**config.mk**
```make
export PLATFORM = asap7
export DESIGN_NAME = uf_parent_table
export DESIGN_NICKNAME = d
export VERILOG_FILES = /design/src/rtl/uf_pkg.sv /design/src/rtl/uf_init_sequencer.sv /design/src/rtl/uf_parent_table.sv
export SDC_FILE = /design/constraint.sdc
export NUM_CORES = 1
export LEC_CHECK = 0
export BUFFER_PORTS_ARGS = -buffer_cell BUFx4_ASAP7_75t_R
export CORE_MARGIN = 1
export CORE_UTILIZATION = 63
export CORNER = TC
export CTS_CLUSTER_SIZE = 28
export DETAILED_ROUTE_END_ITERATION = 7
export MAX_ROUTING_LAYER = M5
export PLACE_DENSITY_LB_ADDON = 0.08
export SLEW_MARGIN = 0
export SYNTH_ARGS = -nofsm -noshare
export SYNTH_HDL_FRONTEND = slang
export SYNTH_HIERARCHICAL = 1
export SYNTH_MINIMUM_KEEP_SIZE = 0
export SYNTH_SLANG_ARGS = --single-unit
```
**constraint.sdc**
```tcl
# times in ps, capacitances in fF
create_clock -name clk -period 550 [get_ports clk]
set_input_delay 27.5 -clock clk [delete_from_list [all_inputs] [get_ports clk]]
set_output_delay 27.5 -clock clk [all_outputs]
set_load 5 [all_outputs]
```
**src/rtl/uf_pkg.sv**
```systemverilog
// Shared sizing and helpers for the union-find parent table.
// NODES entries hold parent pointers; every address and parent value is ADDR_W bits wide.
package uf_pkg;

    localparam int NODES  = 49;
    localparam int ADDR_W = 6;

    typedef logic [ADDR_W-1:0] node_t;

    // True when n names a real table entry.
    function automatic logic in_range(node_t n);
        return n < node_t'(NODES);
    endfunction

endpackage

```
**src/rtl/uf_init_sequencer.sv**
```systemverilog
// Identity sweep for the parent table: writes parent[cnt]=cnt once per cycle.
// The sweep restarts from entry 0 on reset or on init_start.
module uf_init_sequencer
    import uf_pkg::*;
(
    input  logic  clk,
    input  logic  reset,
    input  logic  init_start,
    output logic  busy,
    output logic  sweep_we,
    output node_t sweep_addr
);

    node_t cnt;

    // NOTE: state registers use non-blocking assignments so every flop samples pre-edge values.
    always_ff @(posedge clk) begin
        if (reset || init_start) begin
            cnt  <= '0;
            busy <= 1'b1;
        end else if (busy) begin
            if (cnt == node_t'(NODES - 1)) begin
                busy <= 1'b0;
            end else begin
                cnt <= cnt + node_t'(1);
            end
        end
    end

    assign sweep_we   = busy;
    assign sweep_addr = cnt;

endmodule

```
**src/rtl/uf_parent_table.sv**
```systemverilog
// Parent-table responder for the union-find decoder: 1W1R array with write-first reads,
// one pending read and one pending write slot held across the identity sweep.
module uf_parent_table
    import uf_pkg::*;
(
    input  logic              clk,
    input  logic              reset,
    input  logic              init_start,
    output logic              init_busy,
    input  logic              rd_req,
    input  logic [ADDR_W-1:0] rd_addr,
    output logic [ADDR_W-1:0] rd_data,
    output logic              rd_ready,
    input  logic              wr_req,
    input  logic [ADDR_W-1:0] wr_addr,
    input  logic [ADDR_W-1:0] wr_data,
    output logic              wr_done,
    output logic              err_addr,
    output logic              err_overflow,
    input  logic              err_clear
);

    logic  sweep_we;
    node_t sweep_addr;

    uf_init_sequencer u_seq (
        .clk        (clk),
        .reset      (reset),
        .init_start (init_start),
        .busy       (init_busy),
        .sweep_we   (sweep_we),
        .sweep_addr (sweep_addr)
    );

    node_t mem [NODES];

    logic  rd_pend_v, wr_pend_v;
    node_t rd_pend_addr, wr_pend_addr, wr_pend_data;

    logic  rd_go, wr_go, wr_ok, rd_bad, wr_bad, ovf_new;
    node_t rd_a, wr_a, wr_d, rd_val;

    // A pending request always has priority over a fresh one; the fresh one refills the slot.
    always_comb begin
        rd_go  = !init_busy && !init_start && (rd_pend_v || rd_req);
        wr_go  = !init_busy && !init_start && (wr_pend_v || wr_req);
        rd_a   = rd_pend_v ? rd_pend_addr : rd_addr;
        wr_a   = wr_pend_v ? wr_pend_addr : wr_addr;
        wr_d   = wr_pend_v ? wr_pend_data : wr_data;
        rd_bad = !in_range(rd_a);
        wr_bad = !in_range(wr_a) || !in_range(wr_d);
        wr_ok  = wr_go && !wr_bad;
        ovf_new = init_busy && !init_start &&
                  ((rd_req && rd_pend_v) || (wr_req && wr_pend_v));
        // Out-of-range reads return their own address so find sees a root and stops.
        if (rd_bad) begin
            rd_val = rd_a;
        end else if (wr_ok && (wr_a == rd_a)) begin
            rd_val = wr_d;
        end else begin
            rd_val = mem[rd_a];
        end
    end

    // NOTE: the array has no reset; the identity sweep initialises it after every reset.
    always_ff @(posedge clk) begin
        if (sweep_we) begin
            mem[sweep_addr] <= sweep_addr;
        end else if (wr_ok) begin
            mem[wr_a] <= wr_d;
        end
    end

    always_ff @(posedge clk) begin
        if (reset) begin
            rd_ready     <= 1'b0;
            wr_done      <= 1'b0;
            rd_data      <= '0;
            err_addr     <= 1'b0;
            err_overflow <= 1'b0;
            rd_pend_v    <= 1'b0;
            wr_pend_v    <= 1'b0;
            rd_pend_addr <= '0;
            wr_pend_addr <= '0;
            wr_pend_data <= '0;
        end else begin
            rd_ready <= rd_go;
            wr_done  <= wr_go;
            if (rd_go) begin
                rd_data <= rd_val;
            end

            err_addr     <= (err_addr && !err_clear) || (rd_go && rd_bad) || (wr_go && wr_bad);
            err_overflow <= (err_overflow && !err_clear) || ovf_new;

            if (init_start) begin
                rd_pend_v <= 1'b0;
                wr_pend_v <= 1'b0;
            end else begin
                rd_pend_v <= init_busy ? (rd_pend_v || rd_req) : (rd_pend_v && rd_req);
                wr_pend_v <= init_busy ? (wr_pend_v || wr_req) : (wr_pend_v && wr_req);
                if (rd_req && (init_busy ? !rd_pend_v : rd_pend_v)) begin
                    rd_pend_addr <= rd_addr;
                end
                if (wr_req && (init_busy ? !wr_pend_v : wr_pend_v)) begin
                    wr_pend_addr <= wr_addr;
                    wr_pend_data <= wr_data;
                end
            end
        end
    end

endmodule

```
==> run metrics, run 1 <==
status finished clean; count of input and output buffers 34; Rows 73; WL M4 676 um; initial core utilization between 60% and 70%; H-Tree Depth 2; Post-synth top flop DFFHQNx1; largest net degree at the start of global routing ~110; Cells after Synth between 1.5k and 2k; Starting DRT DRC Count approximately 500; LEAKAGE 0.260 uW; Sink Count approximately 330; CP startpoint kind flip-flop; commonest non-fill, non-tap cell in the layout NAND2x1; reg-to-reg setup timing slack about 23 ps; DRC viols 0; crit end category flip-flop; Synth cell types 45; DR vias approximately 18k; grt ovf 0; Max Root-Sink Buffers 3; share of layout cells above drive strength 1 35.1%; power per standard cell area ~6000 nW/um^2; M4 Use GR 3.11%; fmax between 1500 and 2000 MHz; Async SR Flop Fraction 0%; Total Wirelength about 5.7 mm; die width 21.9 um; # setup viols final 0; final setup skew about 9 ps; RSZ-0062 raised after global routing no; first-pass GRT wire length 8.66 mm; routability cong. 0.690; number of CTS-inserted buffers 41; VDD IR max roughly 2.4 mV; hold crit path type input port to flip-flop; slew margin rel. between 10% and 20%; critical path type flip-flop to flip-flop; Die Area roughly 480 um^2; wl on M2 roughly 2.2 mm; worst-path maximum fanout 17; Slew @ Worst Pin between 200 and 300 ps; clk root buf BUFx4; Post-Syn Nets about 2k; Chip Height between 20 and 25 um; WP data arrival roughly 600 ps; M3 Wirelength roughly 2.7 mm; Resized cells post-CTS 0; gr usage total 18.3%; Core Area 392 um^2; DR WL/cell ~2.7 um; DP HPWL around 3.5 mm; CP required between 600 and 700 ps; max_cap viols 0; area grow syn2layout 4.19%; synthesized area 250 um^2; GR Util M3 approximately 28%; M2 Track Usage GR approximately a third; io pins 35; setup TNS 0 ps; n_diodes 0; Top Usage Layer GRT M2; final net count a little under 2k; Via density approximately 8.8; commonest cells after routing, fill and taps aside 353 x NAND2x1, 334 x OA21x2, 331 x DFFHQNx1, 144 x AO21x1, 132 x AND3x1; Final Hold Viols 0; First-pass DRT Iterations 4; Skew-Pair Late Insertion Delay a little over 100 ps; CTS tree built; #FFs+latches synth 331; Final Util between 60% and 70%; ANT nets after route 0; Tmin final 527 ps; syn avg cell area 0.130 um^2; Synth Warn # 33; register area share after synthesis between 30% and 40%; Worst-path clk slew ~15 ps; vias in the first global route 15.7k; post-route clock period utilization 95.9%; Final Max Tran Viols 0
per-layer routing:
layer / vias to the layer above / part of all wire, %
M1: 6801 / -
M2: 10000 / 38
M3: 1339 / 47
M4: 118 / 12
M5: 0 / 2.2
M6: 0 / 0
M7: - / 0
worst paths after layout:
check,from,end,cells past startpoint
hold / removal,wr_data[5],rd_data[5],5
setup / recovery,wr_pend_v,mem[30][0],9
setup reg to reg,wr_pend_v,mem[30][0],9
hold reg to reg,mem[24][1],mem[24][1],1
flip-flops by register name, indices dropped and copies added, names as in the netlist:
register	flops
rd_pend_addr	6
err_addr	1
u_seq/busy	1
wr_pend_data	6
wr_pend_addr	6
mem	294
rd_pend_v	1
err_overflow	1
wr_done	1
wr_pend_v	1
u_seq/sweep_addr	6
rd_ready	1
rd_data	6
through the flow:
step	cell area, um^2	instances	total power [uW]	hold WS, ps	setup WS [ps]
2_1_floorplan	250	1918	933	42.6	98.7
3_3_place_gp	245	1947	960	51.8	39.7
3_5_place_dp	245	1947	961	52.9	33.2
5_1_grt	260	2086	1570	0.528	8.18
4_1_cts	260	2083	1540	0.549	30.0
6_report	260	2086	1540	7.54	22.6
critical path, stage by stage (launching register included):
cell      delay, ps
DFFHQNx1         79
BUFx3            41
AND3x1           34
AOI21x1          11
OA33x2           63
NAND2x2          57
AOI21x1          72
OR4x1            90
NAND2x1          25
OA21x2           25
where the power goes:
group	leakage, uW	total, uW	switching (uW)	internal, uW
clock	0.0130	588	259	329
sequential	0.0709	754	14.9	739
combinational	0.176	197	105	91.5
logic make-up (layout without fill, tap and decap cells):
group,Yosys count,in the layout,share of synthesized area (%)
AOI/OAI and AO/OA,701,701,30.4
and+or+nand+nor,654,654,23.6
DFF,331,331,38.7
buffers and inverters,226,248,7.03
xor gates and xnor gates,4,4,0.257
adders and majority gates,2,2,0.105
cell type report:
cell class	instances	area (um^2)
clock buffer	69	9.93
clock inverter	2	0.146
fill	2020	132
inverter	49	2.17
multi-input combinational	1361	136
sequential	331	96.5
tap	146	4.26
timing repair buffer	128	11.4
cell usage after synthesis (6+ instances only):
cell type | count | area (um^2)
OR3x1 | 39 | 3.41
BUFx6f | 23 | 3.35
AO22x1 | 6 | 0.787
AND3x1 | 132 | 11.5
AO21x1 | 150 | 13.1
NAND2x1 | 353 | 30.9
OA21x2 | 334 | 34.1
INVx1 | 48 | 2.10
AO32x1 | 7 | 0.816
AO221x1 | 52 | 7.58
NOR2x1 | 21 | 1.84
DFFHQNx1 | 331 | 96.5
AOI22x1 | 8 | 1.17
OA22x2 | 7 | 1.02
BUFx3 | 38 | 3.32
AND2x2 | 21 | 1.84
BUFx2 | 114 | 8.31
OAI21x1 | 13 | 1.52
OR4x1 | 46 | 4.69
AND4x1 | 13 | 1.33
AOI21x1 | 32 | 3.73
OA211x2 | 72 | 8.40
OR2x2 | 16 | 1.40
timing repair:
action | in CTS | in global routing
hold buffers | 65 | 3
setup buffers | 0 | 0
hold endpoints to repair | 38 | 3
(Power assumes the default switching activity.)
==> inputs of run 2 (changes only) <==
--- a/config.mk
+++ b/config.mk
@@ -7,3 +7,3 @@
 export LEC_CHECK = 0
-export BUFFER_PORTS_ARGS = -buffer_cell BUFx4_ASAP7_75t_R
+export BUFFER_PORTS_ARGS = -buffer_cell BUFx3_ASAP7_75t_R
 export CORE_MARGIN = 1
@@ -13,3 +13,2 @@
 export DETAILED_ROUTE_END_ITERATION = 7
-export MAX_ROUTING_LAYER = M5
 export PLACE_DENSITY_LB_ADDON = 0.08
==> constraint.sdc (replaced) <==
# times in ps, capacitances in fF
create_clock -name clk -period 550 [get_ports clk]
set_input_delay 82.5 -clock clk [delete_from_list [all_inputs] [get_ports clk]]
set_output_delay 82.5 -clock clk [all_outputs]
set_load 5 [all_outputs]
==> run 2 against run 1 <==
  * The flow now finishes with violations (max-slew violations)
  * Clock power decreased by 1%
  * Final cell count is 3.0% lower
  * Register-to-register slack worse by 19 ps
  * Combinational power fell by 3%
  * Count of clock-buffer cells in the layout is 2 higher
  * Wire length grew 0.26%
  * Cell area shrank 2.0%
  * Via count shrank 1.5%
  * Global-route usage decreased by 4.2 points
  * Critical path depth unchanged
  * Largest power group unchanged
  * Highest routed layer unchanged
==> run metrics, run 2 (synthesis gave the netlist of run 1 again) <==
Die Area 480 um^2 (unchanged); failing checks max-slew violations; WP data arrival 637 ps (+26 ps); # setup viols final 0 (unchanged); Sink Count 331 (unchanged); WL M4 713 um (+5.5%); commonest cells after routing, fill and taps aside 353 x NAND2x1, 334 x OA21x2, 331 x DFFHQNx1, 144 x AO21x1, 132 x AND3x1; commonest non-fill, non-tap cell in the layout NAND2x1; largest net degree at the start of global routing 107 (unchanged); status finished, violations left; n_diodes 0 (unchanged); clk root buf BUFx4; worst r2r path cells 9 (unchanged); number of CTS-inserted buffers 41 (unchanged); routability cong. 0.617 (-11%); fmax 1830 MHz (-3.4%); hold crit path type input port to flip-flop; first-pass GRT wire length 8.62 mm (-0.45%); crit end category flip-flop; Hold-fix buffers, CTS 0 (-100%); io pins 35 (unchanged); slack of the critical path 3.94 ps (-18.6 ps); CP Cell Sequence INVx1 -> NAND2x1 -> BUFx6f -> AND2x2 -> OR2x2 -> OA211x2 -> OA211x2 -> OA211x2 -> AOI221x1; M3 Wirelength 2.75 mm (+1.3%); power per standard cell area 5990 nW/um^2 (+1.1%); hold_ws 9.55 ps (+2.01 ps); WP buf/inv 2 (+1); slew margin rel. -5.91% (-24 points); DP Worst Slack 31.2 ps (-2.06 ps); area grow syn2layout 2.10%; gr usage total 14.1% (-4.2 points); Final Max Tran Viols 25 (+25); grt ovf 0 (unchanged); critical path depth in cells 9 (unchanged); die width 21.9 um (unchanged); initial core utilization 63.7% (unchanged); Crit path max-delay family simple AND/OR/NAND/NOR gates; H-Tree Depth 2 (unchanged); Core Area 392 um^2 (unchanged); DR WL/cell 2.84 um (+3.4%); CP required 641 ps (+7 ps); CP startpoint kind flip-flop; Crit-path slowest cell AND2x2; Skew-Pair Late Insertion Delay 102 ps (about the same); Cells after DPL 1951 (+0.21%); Final Util 65.1% (-1.3 points); critical path type flip-flop to flip-flop; flip-flop count of the largest register after layout 294 (unchanged); Critical Path Max Stage Delay 85 ps (-5 ps); final net count 1872 (-3.3%); DP HPWL 3.57 mm (+2.1%); worst-path maximum fanout 100 (+83); post-route clock period utilization 99.3% (+3.4 points); LEAKAGE 0.254 uW (-2.4%); RSZ-0062 raised after global routing no; Slew @ Worst Pin 339 ps (+77.3 ps); max_cap viols 0 (unchanged); Resized cells post-CTS 0 (unchanged); Final Hold Viols 0 (unchanged); DR vias 18.0k (-1.5%); Tmin final 546 ps (+18.6 ps); CTS tree built; setup TNS 0 ps (unchanged); Chip Height 21.9 um (unchanged); ANT nets after route 0 (unchanged); most used cell, CP OA211x2; post-CTS setup buffers 0 (unchanged); Non-Filler Instances 2023 (-3.0%); WHS Path Cells 2 (-3); vias in the first global route 15.5k (-1.4%); Total Wirelength 5.74 mm (+0.26%); First-pass DRT Iterations 4 (unchanged); Starting DRT DRC Count 645 (+31%); final setup skew 8.70 ps (-0.0770 ps); VDD IR max 2.16 mV (-9.6%); share of layout cells above drive strength 1 32.9% (-2.2 points); DRC viols 0 (unchanged); count of input and output buffers 34 (unchanged); Max Root-Sink Buffers 3 (unchanged); Rows 73 (unchanged); Via density 8.89 (+1.5%); Reg with most FFs mem; wl on M2 2.14 mm (-3.1%); Worst-path clk slew 16 ps (about the same)
run 2: cell count changes in the layout (fill, tap and decap cells not counted), sizes merged:
cell	change
BUF	-62
CKINVDC	+1
INV	-2
run 2: power breakdown:
group	switching [uW]	internal, uW
logic	105	85.1
registers	14.1	739
clock network	261	321
total	380	1150
run 2: cell type report:
cell class,instances,area [um^2]
fill,2030,137
multi-input combinational,1361,136
sequential,331,96.5
clock buffer,71,9.83
timing repair buffer,64,6.12
tap,146,4.26
inverter,49,2.17
clock inverter,1,0.321
run 2: stage by stage:
step                      total power, uW  cell area (um^2)
after global placement                961               245
final                                1530               255
after floorplan                       933               250
after global routing                 1560               255
after detailed placement              962               245
after CTS                            1520               255
run 2: final timing paths:
check,start,to,slack (ps)
max reg2reg,rd_pend_v,rd_data[0],4
min,reset,err_addr,10
max,rd_pend_v,rd_data[0],4
min reg2reg,mem[24][3],mem[24][3],53
run 2: worst reg2reg max path, delay by kind of cell, from the launching register on:
family | cells | stage delay (ps)
AO/OA/AOI/OAI | 4 | 132
flip-flops | 1 | 53
AND/OR/NAND/NOR | 3 | 272
buffers and inverters | 2 | 77
run 2: layer usage:
| layer | vias to the layer above | part of all wire [%] | GRT usage (%) |
|---|---|---|---|
| M7 | - | 0 | 0 |
| M6 | 0 | 0 | 0 |
| M5 | 0 | 2.4 | 2.66 |
| M4 | 115 | 12 | 4.17 |
| M3 | 1273 | 48 | 28.1 |
| M2 | 9931 | 37 | 33.7 |
| M1 | 6675 | - | - |
==> inputs of run 3 (changes only) <==
BUFFER_PORTS_ARGS = -buffer_cell BUFx2_ASAP7_75t_R   (was -buffer_cell BUFx3_ASAP7_75t_R)
==> run 3 against run 2 <==
  * The run now ends clean
  * Final cell count is essentially flat
  * Worst setup slack improved by 12 ps
  * Register-to-register slack improved by 12 ps
  * Largest cell class unchanged
  * Clock power fell by 3%
  * Utilization shrank 0.19 points
  * Sequential power about the same
  * Wire length shrank 1.0%
==> run metrics, run 3 (synthesis gave the netlist of run 1 again) <==
number of CTS-inserted buffers 41 (unchanged); area grow syn2layout 1.80%; grt ovf 0 (unchanged); M3 Wirelength 2.73 mm (-0.65%); n_diodes 0 (unchanged); Reg with most FFs mem; slew margin rel. 21.1% (+27 points); Chip Height 21.9 um (unchanged); commonest non-fill, non-tap cell in the layout NAND2x1; Hold-fix buffers, CTS 0 (unchanged); Non-Filler Instances 2021 (-0.099%); share of layout cells above drive strength 1 32.8% (-0.072 points); Max Root-Sink Buffers 3 (unchanged); Clock power frac 37.6% (-0.6 points); sequential share of power 49.9% (+0.6 points); LEAKAGE 0.253 uW (-0.38%); Cells after DPL 1953 (+0.10%); Sink Count 331 (unchanged); CP required 636 ps (-6 ps); WHS Path Cells 2 (unchanged); routability cong. 0.601 (-2.6%); final net count 1874 (+0.11%); # setup viols final 0 (unchanged); worst-path maximum fanout 19 (-81%); Net Sw Power 373 uW (-1.9%); Skew-Pair Late Insertion Delay 102 ps (about the same); worst r2r path cells 9 (unchanged); critical path depth in cells 9 (unchanged); Comb pwr share 12.5% (about the same); CTS tree built; Final Max Tran Viols 0 (-100%); Int Pwr 1140 uW (-0.85%); critical path type flip-flop to flip-flop; setup TNS 0 ps (unchanged); Total Wirelength 5.68 mm (-1.0%); DRC viols 0 (unchanged); flip-flop count of the largest register after layout 294 (unchanged); Via density 8.98 (+0.97%); Die Area 480 um^2 (unchanged); DP HPWL 3.59 mm (+0.54%); clk root buf BUFx4; first-pass GRT wire length 8.64 mm (+0.21%); Worst-path clk slew 15 ps (about the same); Sw Share 24.7% (-0.20 points); Resized cells post-CTS 0 (unchanged); final setup skew 6.64 ps (-2.07 ps); Slew @ Worst Pin 252 ps (-86.5 ps); Power, Total 1510 uW (-1.1%); Critical Path Max Stage Delay 94 ps (+9 ps); die width 21.9 um (unchanged); WL M4 694 um (-2.7%); Tmin final 534 ps (-12.4 ps); CP startpoint kind flip-flop; First-pass DRT Iterations 4 (unchanged); max_cap viols 0 (unchanged); CP Cell Sequence INVx3 -> AND2x2 -> OA33x2 -> AND4x1 -> NOR2x1 -> BUFx3 -> OR4x1 -> NAND2x1 -> OA21x2; DR WL/cell 2.81 um (-0.93%); hold_ws 15.6 ps (+6.07 ps); post-route clock period utilization 97.0% (-2.2 points); H-Tree Depth 2 (unchanged); Crit-path slowest cell DFFHQNx1; initial core utilization 63.7% (unchanged); fmax 1870 MHz (+2.3%); status finished clean; RSZ-0062 raised after global routing no; Final Hold Viols 0 (unchanged); ANT nets after route 0 (unchanged); largest net degree at the start of global routing 106 (-0.93%); post-CTS setup buffers 0 (unchanged); wl on M2 2.16 mm (+0.89%); Crit path max-delay family simple AND/OR/NAND/NOR gates; hold crit path type input port to flip-flop; power per standard cell area 5940 nW/um^2 (-0.82%); Rows 73 (unchanged); Core Area 392 um^2 (unchanged); VDD IR max 2.67 mV (+24%); Starting DRT DRC Count 481 (-25%); WP data arrival 620 ps (-18 ps); filler instances 2055 (+1.2%); WP buf/inv 2 (unchanged); io pins 35 (unchanged); gr usage total 14.0% (-0.11 points); crit end category flip-flop; vias in the first global route 15.5k (+0.20%); DR vias 18.2k (+0.87%); commonest cells after routing, fill and taps aside 353 x NAND2x1, 334 x OA21x2, 331 x DFFHQNx1, 144 x AO21x1, 132 x AND3x1; count of input and output buffers 34 (unchanged)
-- run 3: through the flow --
step	area, um^2	setup slack, ps	utilization, %
floorplan	250	98.7	-
global placement	245	35.9	62.4
detailed placement	245	29.4	62.4
CTS	254	29.3	64.9
global route	254	13.6	64.9
finish	254	16.3	64.9
-- run 3: path summary, 6_finish.rpt --
| kind | startpoint | endpoint | slack (ps) |
|---|---|---|---|
| hold reg to reg | mem[24][0] | mem[24][0] | 53 |
| hold / removal | rd_addr[2] | rd_pend_addr[2] | 16 |
| setup reg to reg | wr_pend_v | mem[28][0] | 16 |
| setup / recovery | wr_pend_v | mem[28][0] | 16 |
-- run 3: worst reg2reg max path, stage by stage, from the launching register on --
cell and delay (ps):
DFFHQNx1 94, INVx3 47, AND2x2 28, OA33x2 47
AND4x1 50, NOR2x1 69, BUFx3 57, OR4x1 76
NAND2x1 27, OA21x2 25
-- run 3: layer usage --
metal  part of all wire (%)  GRT usage [%]  vias to the layer above
M7                        0              0                        -
M3                       48           27.8                     1287
M6                    0.018              0                        0
M2                       38           34.9                    10100
M1                        -              -                     6675
M4                       12           3.09                      100
M5                      1.7           2.33                        2
-- run 3: power groups by stage --
stage	Clock [uW]	Combinational, uW	Sequential, uW
after floorplan	0	160	773
after global placement	0	184	775
after detailed placement	0	185	775
after CTS	569	186	753
after global routing	594	194	753
final	567	188	753
-- run 3: cell type report --
class                           instances  area, um^2  area share, %
Clock buffer                           66        9.36           3.68
Clock inverter                          2       0.175         0.0689
Timing Repair Buffer                   66        5.98           2.35
Sequential cell                       331        96.5           38.0
Inverter                               49        2.17          0.855
Multi-Input combinational cell       1361         136           53.4
Tap cell                              146        4.26           1.68
